==> config.mk <==
export PLATFORM = asap7
export DESIGN_NAME = mux_select_sequencer
export DESIGN_NICKNAME = d
export VERILOG_FILES = /design/src/rtl/mux_seq_pkg.sv /design/src/rtl/rr_pick.sv /design/src/rtl/mux_select_sequencer.sv
export SDC_FILE = /design/constraint.sdc
export NUM_CORES = 1
export LEC_CHECK = 0
export BUFFER_PORTS_ARGS = -buffer_cell BUFx3_ASAP7_75t_R
export CELL_PAD_IN_SITES_DETAIL_PLACEMENT = 0
export CELL_PAD_IN_SITES_GLOBAL_PLACEMENT = 1
export CORE_UTILIZATION = 40
export CORNER = TC
export CTS_CLUSTER_SIZE = 40
export DETAILED_ROUTE_END_ITERATION = 7
export HOLD_SLACK_MARGIN = 12.0
export PLACE_DENSITY = 0.8
export SYNTH_ARGS = -nofsm -noshare
export SYNTH_HDL_FRONTEND = slang
export SYNTH_HIERARCHICAL = 1
export SYNTH_MINIMUM_KEEP_SIZE = 0
export SYNTH_SLANG_ARGS = --single-unit
==> constraint.sdc <==
# times in ps, capacitances in fF
create_clock -name clock -period 210 [get_ports clock]
set_input_delay 31.5 -clock clock [delete_from_list [all_inputs] [get_ports clock]]
set_output_delay 31.5 -clock clock [all_outputs]
set_load 1 [all_outputs]
==> src/rtl/mux_seq_pkg.sv <==
// Shared types and round-robin helper for the mux select sequencer.
// Latency: n/a (types and a pure combinational function).
// Backpressure: n/a.
//
// Contents: NUM_CH / SEL_W sizing, state_t (IDLE, HOLD), next_ch() pick.
package mux_seq_pkg;

  localparam int NUM_CH = 4;
  localparam int SEL_W  = 2;

  typedef enum logic {
    IDLE = 1'b0,
    HOLD = 1'b1
  } state_t;

  // Search req starting one past the last granted channel, ascending with
  // wrap; the first set bit wins. With no bit set the result is a don't-care
  // (callers only use it when |req), so it falls back to last+1.
  function automatic logic [SEL_W-1:0] next_ch(input logic [NUM_CH-1:0] req,
                                               input logic [SEL_W-1:0]  last);
    logic [SEL_W-1:0] cand;
    logic             found;
    next_ch = last + SEL_W'(1);
    found   = 1'b0;
    for (int i = 1; i <= NUM_CH; i++) begin
      // i == NUM_CH truncates to 0, i.e. the last channel itself is tried last
      cand = last + SEL_W'(i);
      if (!found && req[cand]) begin
        next_ch = cand;
        found   = 1'b1;
      end
    end
  endfunction

endpackage

==> src/rtl/rr_pick.sv <==
// Round-robin channel picker over a 4-bit request mask.
// Latency: combinational, zero cycles.
// Backpressure: none; result is only meaningful when |req.
//
// Ports: req  - request mask, bit n = channel n
//        last - most recently granted channel
//        pick - next channel to grant
module rr_pick
  import mux_seq_pkg::*;
(
  input  logic [NUM_CH-1:0] req,
  input  logic [SEL_W-1:0]  last,
  output logic [SEL_W-1:0]  pick
);

  always_comb begin
    pick = next_ch(req, last);
  end

endmodule

==> src/rtl/mux_select_sequencer.sv <==
// Select generator for mux4_to_1: round-robin over requested channels, each held DWELL cycles.
// Latency: grant visible one cycle after enable && |req is sampled; no gap between dwells.
// Backpressure: none; req/enable only sampled in IDLE or at the end of a dwell, a dwell is never cut short.
//
// Ports: clock, reset (sync, active-high), enable, req[3:0] in;
//        s1/s0 select, sel_valid, strobe (last dwell cycle) out.
// Optional macro SEQ_CAPTURE_EN adds mux_out in, sample_data[3:0] and
// sample_valid out: mux_out is latched per channel on each strobe.
module mux_select_sequencer
  import mux_seq_pkg::*;
#(
  parameter int DWELL = 4,
  parameter int CNT_W = 8
) (
  input  logic              clock,
  input  logic              reset,
  input  logic              enable,
  input  logic [NUM_CH-1:0] req,
  output logic              s1,
  output logic              s0,
  output logic              sel_valid,
  output logic              strobe
`ifdef SEQ_CAPTURE_EN
  ,
  input  logic              mux_out,
  output logic [NUM_CH-1:0] sample_data,
  output logic              sample_valid
`endif
);

  // Counter runs DWELL-1 down to 0, so DWELL == 2**CNT_W still fits.
  localparam logic [CNT_W-1:0] RELOAD = CNT_W'(DWELL - 1);

  state_t           state;
  logic [SEL_W-1:0] sel;
  logic [SEL_W-1:0] last;
  logic [SEL_W-1:0] pick;
  logic [CNT_W-1:0] count;
  logic             go;

  assign go = enable && (|req);
  assign s1 = sel[1];
  assign s0 = sel[0];

  rr_pick u_rr_pick (
    .req  (req),
    .last (last),
    .pick (pick)
  );

  always_ff @(posedge clock) begin
    if (reset) begin
      state     <= IDLE;
      sel       <= '0;
      last      <= SEL_W'(NUM_CH - 1);  // first pick then starts at channel 0
      count     <= '0;
      sel_valid <= 1'b0;
      strobe    <= 1'b0;
    end else begin
      case (state)
        IDLE: begin
          if (go) begin
            state     <= HOLD;
            sel       <= pick;
            last      <= pick;
            count     <= RELOAD;
            sel_valid <= 1'b1;
            strobe    <= (RELOAD == '0);
          end
        end
        HOLD: begin
          if (count == '0) begin
            if (go) begin
              // back-to-back grant, possibly the same channel again
              sel       <= pick;
              last      <= pick;
              count     <= RELOAD;
              sel_valid <= 1'b1;
              strobe    <= (RELOAD == '0);
            end else begin
              state     <= IDLE;
              sel_valid <= 1'b0;
              strobe    <= 1'b0;
            end
          end else begin
            count  <= count - CNT_W'(1);
            // registered strobe lines up with the cycle where count reads 0
            strobe <= (count == CNT_W'(1));
          end
        end
        default: begin
          state     <= IDLE;
          sel_valid <= 1'b0;
          strobe    <= 1'b0;
        end
      endcase
    end
  end

`ifdef SEQ_CAPTURE_EN
  // strobe and sel are both registered, so on a strobe edge sel still names
  // the channel whose dwell is ending.
  always_ff @(posedge clock) begin
    if (reset) begin
      sample_data  <= '0;
      sample_valid <= 1'b0;
    end else begin
      sample_valid <= strobe;
      if (strobe) begin
        sample_data[sel] <= mux_out;
      end
    end
  end
`endif

endmodule

==> flow_metrics.env, run 1 <==
export IMPL_drt_initial_drc_count=11
export IMPL_ant_nets=0
export IMPL_syn_nets=109
export IMPL_grt_first_pass_wirelength_um=422
export IMPL_place_ws_ps=-22.2
export IMPL_ys_seq_area_share_pct=34.4
export IMPL_critPathLaunchType="flop"
export IMPL_clockPowerShare_pct=21.3
export IMPL_clk_path_buf_depth=2
export IMPL_comb_power_share_pct=35.2
export IMPL_fin_skew_ps=3.40
export IMPL_cts_root_buf="BUFx2"
export IMPL_ff2ff_setup_slack_ps=5
export IMPL_crit_buf_inv=0
export IMPL_core_area_um2=30.0
export IMPL_cts_htree_levels=1
export IMPL_hp_class="primary input to flop"
export IMPL_syn2layout_area_growth_pct=26.1
export IMPL_p_leak_uw=0.0136
export IMPL_slew_viol_final=0
export IMPL_drive_gt1_share_pct=41.9
export IMPL_cp_depth=4
export IMPL_power_uw=224
export IMPL_setup_violations=0
export IMPL_cp_cell_sequence="AND4x2 > AND5x1 > AO21x1 > AO32x1"
export IMPL_floorplan_initialDensity_pct=42.3
export IMPL_drv_cap=0
export IMPL_fin_nets=137
export IMPL_endpoint="count[6]$_SDFF_PP0_"
export IMPL_slowest_stage="DFFHQNx1"
export IMPL_p_per_area_nw_per_um2=14000
export IMPL_finalHoldViolations=0
export IMPL_status="finished clean"
export IMPL_p_int_uw=154
export IMPL_io_buffers=10
export IMPL_finalWorstSetupSlack_ps=4.60
export IMPL_overflow=0
export IMPL_cp_data_arrival_time_ps=238
export IMPL_period_minus_slack_ps=205
export IMPL_fin_setup_tns_ps=0
export IMPL_tightest_slew_ps=48.2
export IMPL_synthTopCellsByArea="DFFHQNx1 34%, INVx1 5.9%, AOI211x1 5.5%, AO21x1 4.8%, AND3x1 4.1%"
export IMPL_grt_max_degree=12
export IMPL_yosys_register_bits=15
export IMPL_r2r_cells=4
export IMPL_die_area_um2=58.3
export IMPL_grt_usage_pct=5.58
export IMPL_cp_end_kind="flop"
export IMPL_fmax_mhz=4870
export IMPL_syn_area_um2=12.7
export IMPL_grt_pass1_vias=1031
export IMPL_syn_area_per_cell_um2=0.125
export IMPL_clock_sinks=15
export IMPL_numCtsBuffers=3
export IMPL_max_stage_delay_ps=59
export IMPL_p_switching_uw=69.7
export IMPL_syn_inst=102
export IMPL_die_w_um=7.63
export IMPL_r2r_end="count[6]$_SDFF_PP0_"
export IMPL_final_cells=169
export IMPL_pwr_share_seq_pct=43.5
export IMPL_clock_latency_ps=44
export IMPL_relSlewSlack_pct=84.9
export IMPL_synth_top_area_share_pct=34.4
export IMPL_critical_path_top_delay_family="simple AND/OR/NAND/NOR gates"
export IMPL_timing_rr_start="count[0]$_SDFF_PP0_"
export IMPL_synth_top_cell_by_area="DFFHQNx1"
export IMPL_cp_max_fo=6
export IMPL_dp_hpwl_um=181
export IMPL_required_ps=242
export IMPL_wl_per_cell_um=1.44
export IMPL_yosys_warnings=33
export IMPL_switching_share_pct=31.1
export IMPL_ys_types=27
export IMPL_diodes=0
export IMPL_drc_errors=0
export IMPL_routed_wl_um=243
export IMPL_routabilityCongestion=0.481
export IMPL_path_class="flop to flop"
export IMPL_vdd_drop_max_uv=4460
export IMPL_rows=20
export IMPL_crit_start="count[0]$_SDFF_PP0_"
export IMPL_clk_pin_slew_ps=28
export IMPL_hp_start="reset"
export IMPL_first_pass_iters=4
export IMPL_dieHeight_um=7.63
export IMPL_dp_cells=159
export IMPL_pin_count=11
export IMPL_routed_via_density=6.00
export IMPL_cts_tree="built"
export IMPL_vias=1014
export IMPL_finalCritPeriodShare_pct=97.8
export IMPL_rsz0062_at_grt="yes"
-- kinds of logic after synthesis --
group,Yosys count,synth area share (%)
AND/OR/NAND/NOR,34,26.1
buffers and inverters,23,11.0
flip-flops,15,34.4
XOR/XNOR,1,1.26
AO/OA/AOI/OAI,29,27.2
-- through the flow --
stage          hold WS (ps)  util (%)  cell area, um^2
6_report               23.2      53.3             16.0
3_5_place_dp           58.5      50.5             15.2
5_1_grt                23.3      53.3             16.0
3_3_place_gp           58.6      50.5             15.2
4_1_cts                22.4      53.3             16.0
2_1_floorplan          49.5         -             12.7
-- sequential cells by signal (all words and copies together), names as in the netlist --
signal,count
count,8
last,2
state,1
strobe,1
sel,2
sel_valid,1
-- power by group through the flow --
stage | logic [uW] | clock network (uW) | registers [uW]
2_1_floorplan | 59.4 | 0 | 102
3_3_place_gp | 72.1 | 0 | 101
3_5_place_dp | 72.9 | 0 | 101
4_1_cts | 78.7 | 47.9 | 97.3
5_1_grt | 82.5 | 50.1 | 97.8
6_report | 78.8 | 47.6 | 97.4
-- cell usage after synthesis --
library cell	instances
BUFx4	1
INVx2	2
NAND3x1	1
AND2x4	1
AOI21x1	3
OR3x1	5
NOR2x1	4
AO32x1	3
AND3x2	2
AO221x1	3
XOR2x2	1
OA21x2	2
AOI211x1	4
NAND2x1	2
OR4x1	2
DFFHQNx1	15
OA211x2	3
BUFx6f	3
INVx1	17
AND4x1	2
AND4x2	2
AO21x2	3
AND5x1	2
AO21x1	7
OA33x2	1
AND2x2	5
AND3x1	6
-- layout by cell type (no fill, tap or decap), drive strengths merged, types with 2 or more instances in the layout --
cell type | synthesis | final
AND2 | 6 | 6
AO21 | 10 | 10
AOI211 | 4 | 4
OR4 | 2 | 2
AO221 | 3 | 3
AO32 | 3 | 3
OA211 | 3 | 3
OR3 | 5 | 5
INV | 19 | 19
AOI21 | 3 | 3
NAND2 | 2 | 2
AND4 | 4 | 5
OA21 | 2 | 2
DFFHQN | 15 | 15
AND3 | 8 | 8
BUF | 4 | 30
AND5 | 2 | 2
NOR2 | 4 | 4
-- worst register-to-register path, delay by kind of cell, from the launching register on --
kind	cells	stage delay [ps]
flip-flops	1	59
AO/OA/AOI/OAI	2	40
AND/OR/NAND/NOR	2	94
-- worst min path at each step --
| stage | depth (start not counted) | endpoint |
|---|---|---|
| 2_1_floorplan | 2 | count[2]$_SDFF_PP0_ |
| 3_3_place_gp | 2 | count[3]$_SDFF_PP0_ |
| 3_5_place_dp | 2 | count[3]$_SDFF_PP0_ |
| 4_1_cts | 3 | count[3]$_SDFF_PP0_ |
| 5_1_grt | 3 | count[3]$_SDFF_PP0_ |
| 6_report | 3 | count[3]$_SDFF_PP0_ |
-- layout make-up --
| cell class | instances | area, um^2 |
|---|---|---|
| multi-input cells | 65 | 7.03 |
| flip-flops and latches | 15 | 4.37 |
| clock buffers | 4 | 0.292 |
| repair buffers | 26 | 2.26 |
| well taps | 40 | 1.17 |
| fillers | 174 | 14.0 |
| inverters | 19 | 0.889 |
-- layer usage --
layer  routed length [um]  vias up  track usage [%]
M1                      -      422                -
M7                      0        -                0
M3                    117       39             11.1
M5                      8        0             2.16
M6                      0        0                0
M2                    101      544             12.3
M4                     16        9             1.77
-- repair_timing --
| action | in CTS | in global routing |
|---|---|---|
| setup buffers | 4 | 0 |
| gates resized for setup | 1 | 1 |
| endpoints found under the setup margin | 10 | 6 |
| hold buffers | 1 | 0 |
| pin swaps | 1 | 3 |
| cloned | 1 | 0 |
| endpoints found under the hold margin | 6 | 0 |
No activity file was read; power rests on OpenSTA's default activity.
==> run 2: changes to the inputs <==
==> constraint.sdc (replaced) <==
# times in ps, capacitances in fF
create_clock -name clock -period 210 [get_ports clock]
set_input_delay 0 -clock clock [delete_from_list [all_inputs] [get_ports clock]]
set_output_delay 0 -clock clock [all_outputs]
set_load 1 [all_outputs]
==> run 2 against run 1 <==
Compared with the run above: design area is 0.27% higher; clock power hardly changed; first-iteration DRC count grew to 3.5 times the previous value; utilization is 0.15 points higher; sequential share of layout area is 0.075 points lower; flip-flop and latch count stayed put; fmax is 2.1% lower; cell count is 0.59% higher; critical path type unchanged; largest cell class unchanged; highest routed layer unchanged.
==> flow_metrics.env, run 2 (same netlist as run 1, synthesis figures left out) <==
export IMPL_clock_sinks=15
export IMPL_fin_setup_tns_ps=0
export IMPL_r2r_cells=4
export IMPL_dieHeight_um=7.63
export IMPL_endpoint="sel[0]$_SDFFE_PP0P_"
export IMPL_status="finished clean"
export IMPL_setup_violations=0
export IMPL_cts_tree="built"
export IMPL_path_class="flop to flop"
export IMPL_floorplan_initialDensity_pct=42.3
export IMPL_core_area_um2=30.0
export IMPL_clk_path_buf_depth=2
export IMPL_vdd_drop_max_uv=6000
export IMPL_relSlewSlack_pct=82.0
export IMPL_numCtsBuffers=3
export IMPL_fin_nets=138
export IMPL_cts_root_buf="BUFx2"
export IMPL_cp_end_kind="flop"
export IMPL_grt_max_degree=11
export IMPL_routed_wl_um=263
export IMPL_rsz0062_at_grt="yes"
export IMPL_p_leak_uw=0.0137
export IMPL_routed_via_density=6.13
export IMPL_slowest_stage="DFFHQNx1"
export IMPL_mostFrequentLayoutCell="BUFx3"
export IMPL_largest_reg_flops=8
export IMPL_finalHoldViolations=0
export IMPL_wirelength_m2_um=107
export IMPL_wl_per_cell_um=1.55
export IMPL_dp_hpwl_um=173
export IMPL_ff2ff_setup_slack_ps=0.2
export IMPL_routabilityCongestion=0.478
export IMPL_grt_usage_pct=5.79
export IMPL_required_ps=243
export IMPL_ant_nets=0
export IMPL_finalCritPeriodShare_pct=99.9
export IMPL_drive_gt1_share_pct=42.3
export IMPL_max_stage_delay_ps=63
export IMPL_period_minus_slack_ps=210
export IMPL_wl_m4_um=26
export IMPL_die_w_um=7.63
export IMPL_slew_viol_final=0
export IMPL_cp_depth=4
export IMPL_tightest_slew_ps=57.6
export IMPL_cp_cell_sequence="AND4x2 > AO21x2 > AO21x1 > AND3x2"
export IMPL_crit_start="count[0]$_SDFF_PP0_"
export IMPL_p_per_area_nw_per_um2=14000
export IMPL_hp_class="primary input to flop"
export IMPL_reg_top3="count (8), last (2), sel (2)"
export IMPL_drt_initial_drc_count=38
export IMPL_fin_skew_ps=3.17
export IMPL_regMostFlops="count"
export IMPL_vias=1042
export IMPL_maxUsedRoutingLayer="M5"
export IMPL_power_uw=225
export IMPL_critPathLaunchType="flop"
export IMPL_fmax_mhz=4770
export IMPL_rows=20
export IMPL_crit_buf_inv=0
export IMPL_cts_htree_levels=1
export IMPL_io_buffers=10
export IMPL_grt_pass1_vias=1001
export IMPL_timing_rr_start="count[0]$_SDFF_PP0_"
export IMPL_critical_path_top_delay_family="simple AND/OR/NAND/NOR gates"
export IMPL_die_area_um2=58.3
export IMPL_syn2layout_area_growth_pct=26.4
export IMPL_cp_data_arrival_time_ps=242
export IMPL_cp_max_fo=6
export IMPL_wl_m3_um=122
export IMPL_first_pass_iters=2
export IMPL_diodes=0
export IMPL_drc_errors=0
export IMPL_clock_latency_ps=43
export IMPL_layout_common_cells="23 x BUFx3, 15 x INVx1, 15 x DFFHQNx1"
export IMPL_drv_cap=0
export IMPL_overflow=0
export IMPL_clk_pin_slew_ps=28
export IMPL_holdPathStages=5
export IMPL_r2r_end="sel[0]$_SDFFE_PP0P_"
export IMPL_fillers=168
export IMPL_pin_count=11
export IMPL_grt_first_pass_wirelength_um=438
[run 2: changes by cell type in the layout (fill, tap and decap cells not counted), sizes merged]
cell  change
BUF       +1
[run 2: metal layers]
layer	global-route usage, %	up-vias
M1	-	424
M7	0	-
M4	1.84	6
M2	13.6	550
M5	1.52	0
M3	11.3	62
M6	0	0
[run 2: per-stage QoR]
stage                     utilization [%]  setup WS, ps  cell area [um^2]  hold WS (ps)  instances
after CTS                            53.1         0.572              15.9          15.0        169
after global routing                 53.4         -2.93              16.1          15.5        170
after global placement               49.6         -19.7              14.9          26.9        156
after floorplan                         -         -11.9              12.7          18.0        102
after detailed placement             49.6         -22.2              14.9          27.9        156
final                                53.4         0.230              16.1          14.4        170
[run 2: how the worst min path moves through the flow]
stage                     endpoint  startpoint  slack, ps
2_1_floorplan  count[2]$_SDFF_PP0_       reset         18
3_3_place_gp   count[3]$_SDFF_PP0_       reset         27
3_5_place_dp   count[3]$_SDFF_PP0_       reset         28
4_1_cts        count[6]$_SDFF_PP0_       reset         15
5_1_grt        count[6]$_SDFF_PP0_       reset         16
6_report       count[6]$_SDFF_PP0_       reset         14
[run 2: timing repair]
item,4_1_cts,5_1_grt
pin swaps,1,3
cloned,1,0
resized for setup,0,2
setup buffers,4,1
setup endpoints to repair,10,5
hold buffers,4,0
hold endpoints to repair,10,0
[run 2: layout make-up]
cell class                 count  area (um^2)  share of cell area (%)
multi-input combinational     65         7.03                    43.8
clock buffer                   4        0.292                    1.82
tap                           40         1.17                    7.27
timing repair buffer          27         2.30                    14.4
inverter                      19        0.889                    5.54
sequential                    15         4.37                    27.2
[run 2: power breakdown]
| group | switching, uW | internal, uW |
|---|---|---|
| Combinational | 38.8 | 41.4 |
| Clock | 27.8 | 19.4 |
| Sequential | 3.60 | 94.1 |
[run 2: tightest hold or removal path: cells and delay by family]
| family | cells | cell delay, ps |
|---|---|---|
| buffers and inverters | 3 | 47 |
| and+or+nand+nor | 1 | 8 |
| AOI/OAI and AO/OA | 1 | 18 |
==> run 3: changes to the inputs <==
--- a/config.mk
+++ b/config.mk
@@ -5,6 +5,7 @@
 export SDC_FILE = /design/constraint.sdc
 export NUM_CORES = 1
 export LEC_CHECK = 0
+export ABC_AREA = 1
 export BUFFER_PORTS_ARGS = -buffer_cell BUFx3_ASAP7_75t_R
 export CELL_PAD_IN_SITES_DETAIL_PLACEMENT = 0
 export CELL_PAD_IN_SITES_GLOBAL_PLACEMENT = 1
@@ -13,7 +14,7 @@
 export CTS_CLUSTER_SIZE = 40
 export DETAILED_ROUTE_END_ITERATION = 7
 export HOLD_SLACK_MARGIN = 12.0
-export PLACE_DENSITY = 0.8
+export PLACE_DENSITY_LB_ADDON = 0.1
 export SYNTH_ARGS = -nofsm -noshare
 export SYNTH_HDL_FRONTEND = slang
 export SYNTH_HIERARCHICAL = 1
==> run 3 against run 2 <==
Compared with the run above: the flow now finishes with violations (setup timing); utilization increased by 1.7 points; fmax is 19% lower; synthesized cell count is 46% higher; total power is 62% higher; register-to-register slack got worse by 49 ps; synthesized area grew 35%; flip-flop and latch count unchanged; setup slack lost 49 ps; via count grew 22%; highest routed layer unchanged; largest power group is now combinational logic; clock skew hardly changed; die area up 26%; first-iteration DRC count fell by 63%.
==> flow_metrics.env, run 3 <==
export IMPL_register_area_um2=4.39
export IMPL_vias=1269
export IMPL_syn_nets=156
export IMPL_ff2ff_setup_slack_ps=-49
export IMPL_synthTopCellsByArea="DFFHQNx1 25%, AOI21x1 18%, OAI21x1 12%, NAND2x1 10%, INVx1 6.6%"
export IMPL_die_area_um2=73.2
export IMPL_syn2layout_area_growth_pct=29.0
export IMPL_clockPowerShare_pct=12.9
export IMPL_cp_end_kind="flop"
export IMPL_synthTopCellsByCount="26 x AOI21x1, 26 x INVx1, 20 x NAND2x1, 17 x OAI21x1, 15 x DFFHQNx1"
export IMPL_core_area_um2=40.2
export IMPL_grt_first_pass_wirelength_um=516
export IMPL_die_w_um=8.56
export IMPL_drive_gt1_share_pct=36.1
export IMPL_layout_common_cells="37 x BUFx3, 26 x AOI21x1, 23 x INVx1"
export IMPL_rows=23
export IMPL_grt_pass1_vias=1251
export IMPL_pin_count=11
export IMPL_wl_per_cell_um=1.19
export IMPL_required_ps=245
export IMPL_switching_share_pct=41.7
export IMPL_post_route_util_pct=55.1
export IMPL_regMostFlops="count"
export IMPL_io_buffers=10
export IMPL_synth_top_area_share_pct=25.4
export IMPL_hp_class="primary input to flop"
export IMPL_floorplan_initialDensity_pct=42.8
export IMPL_cp_cell_sequence="INVx2 > BUFx6f > NAND2x2 > OAI21x1 > NOR2x1 > NOR2x1 > AOI21x1 > XOR2x1 > AOI21x1 > NAND2x1"
export IMPL_syn_area_per_cell_um2=0.115
export IMPL_path_class="flop to flop"
export IMPL_slew_viol_final=0
export IMPL_fillers=220
export IMPL_setup_violations=4
export IMPL_p_int_uw=213
export IMPL_clk_path_buf_depth=2
export IMPL_vdd_drop_max_uv=4400
export IMPL_p_switching_uw=153
export IMPL_clock_sinks=15
export IMPL_reg_top3="count (8), last (2), sel (2)"
export IMPL_syn_inst=149
export IMPL_diodes=0
export IMPL_yosys_register_bits=15
export IMPL_largest_reg_flops=8
export IMPL_mostFrequentLayoutCell="BUFx3"
export IMPL_grt_usage_pct=5.17
export IMPL_max_stage_delay_ps=58
export IMPL_hold_worst_slack_ps=13.7
export IMPL_routed_wl_um=283
export IMPL_cts_htree_levels=1
export IMPL_design_area_um2=22.2
export IMPL_overflow=0
export IMPL_slowest_stage="DFFHQNx1"
export IMPL_critPathLaunchType="flop"
export IMPL_grt_max_degree=16
export IMPL_fmax_mhz=3860
export IMPL_multi_input_area_um2=11.2
export IMPL_yosys_warnings=33
export IMPL_rsz0062_at_grt="yes"
export IMPL_routed_via_density=5.35
export IMPL_drt_initial_drc_count=14
export IMPL_tightest_slew_ps=62.6
export IMPL_p_leak_uw=0.0183
export IMPL_relSlewSlack_pct=80.4
export IMPL_ys_seq_area_share_pct=25.4
export IMPL_clock_latency_ps=44
export IMPL_routabilityCongestion=0.481
export IMPL_final_cells=237
export IMPL_clk_pin_slew_ps=27
export IMPL_dp_cells=225
export IMPL_drc_errors=0
export IMPL_finalHoldViolations=0
export IMPL_dpl_cell_area_um2=21.2
export IMPL_ant_nets=0
export IMPL_cts_root_buf="BUFx2"
export IMPL_async_reset_ff_share_pct=0
export IMPL_pwr_share_seq_pct=28.3
export IMPL_ys_types=22
export IMPL_period_minus_slack_ps=259
export IMPL_synth_top_cell_by_area="DFFHQNx1"
export IMPL_finalWorstSetupSlack_ps=-48.9
export IMPL_dieHeight_um=8.56
export IMPL_synthFlopType="DFFHQNx1"
export IMPL_status="finished, violations left"
export IMPL_finalCritPeriodShare_pct=123
export IMPL_p_per_area_nw_per_um2=16500
export IMPL_violations="setup timing"
export IMPL_power_uw=366
export IMPL_cts_tree="built"
export IMPL_comb_power_share_pct=58.8
export IMPL_drv_cap=0
export IMPL_cp_data_arrival_time_ps=293
export IMPL_dp_hpwl_um=235
export IMPL_fin_nets=199
export IMPL_numCtsBuffers=3
export IMPL_syn_area_um2=17.2
export IMPL_first_pass_iters=2
export IMPL_cp_max_fo=6
export IMPL_fin_skew_ps=3.16
==> run 3: routing by layer <==
layer  vias up  track usage (%)  wire (um)  share of wire, %
M6           0                0          0                 0
M1         549                -          -                 -
M3          42             10.0        131                46
M2         669             12.4        130                46
M4           9             1.86         17               6.0
M5           0            0.687          4               1.4
M7           -                0          0                 0
==> run 3: repair_timing <==
item | in CTS | in global routing
hold buffers | 3 | 0
setup endpoints to repair | 6 | 12
gates cloned | 1 | 0
pin swaps | 7 | 10
setup buffers | 1 | 3
gates resized for setup | 1 | 1
hold endpoints to repair | 15 | 0
==> run 3: power groups by stage <==
stage / logic (uW) / clock network (uW) / registers [uW]
after floorplan: 155 / 0 / 109
after detailed placement: 205 / 0 / 107
after global routing: 226 / 51.0 / 104
after CTS: 211 / 48.3 / 103
final: 215 / 47.3 / 103
after global placement: 204 / 0 / 107
==> run 3: worst max-delay path, delay by kind of cell (launching register included) <==
family	cells	cell delay [ps]
and+or+nand+nor	4	71
DFF	1	58
AOI/OAI and AO/OA	3	53
buffers and inverters	2	37
xor gates and xnor gates	1	29
==> run 3: layout make-up <==
type                       count  area share (%)
inverter                      28            5.85
tap                           46            6.04
timing repair buffer          42            16.6
multi-input combinational    102            50.5
clock buffer                   4            1.31
sequential                    15            19.8
==> run 3: metrics by stage <==
| stage | setup WS [ps] | TNS, ps |
|---|---|---|
| finish | -48.9 | -186 |
| floorplan | -47.5 | -342 |
| global placement | -53.9 | -210 |
| CTS | -50.8 | -195 |
| global route | -59.3 | -238 |
| detailed placement | -54.7 | -214 |
==> run 3: final timing paths <==
path,from,to,cells after the start
max reg2reg,last[0]$_SDFFE_PP1P_,last[0]$_SDFFE_PP1P_,10
min reg2reg,sel[1]$_SDFFE_PP0P_,sel[1]$_SDFFE_PP0P_,3
max,last[0]$_SDFFE_PP1P_,last[0]$_SDFFE_PP1P_,10
min,reset,sel[1]$_SDFFE_PP0P_,4
==> run 3: cells by family (layout without fill, tap and decap cells) <==
| group | Yosys count | after routing | share of synthesized area [%] |
|---|---|---|---|
| AO/OA/AOI/OAI | 46 | 46 | 30.7 |
| flip-flops | 15 | 15 | 25.4 |
| XOR/XNOR | 5 | 5 | 4.83 |
| AND/OR/NAND/NOR | 51 | 51 | 28.9 |
| buffers and inverters | 32 | 74 | 10.2 |
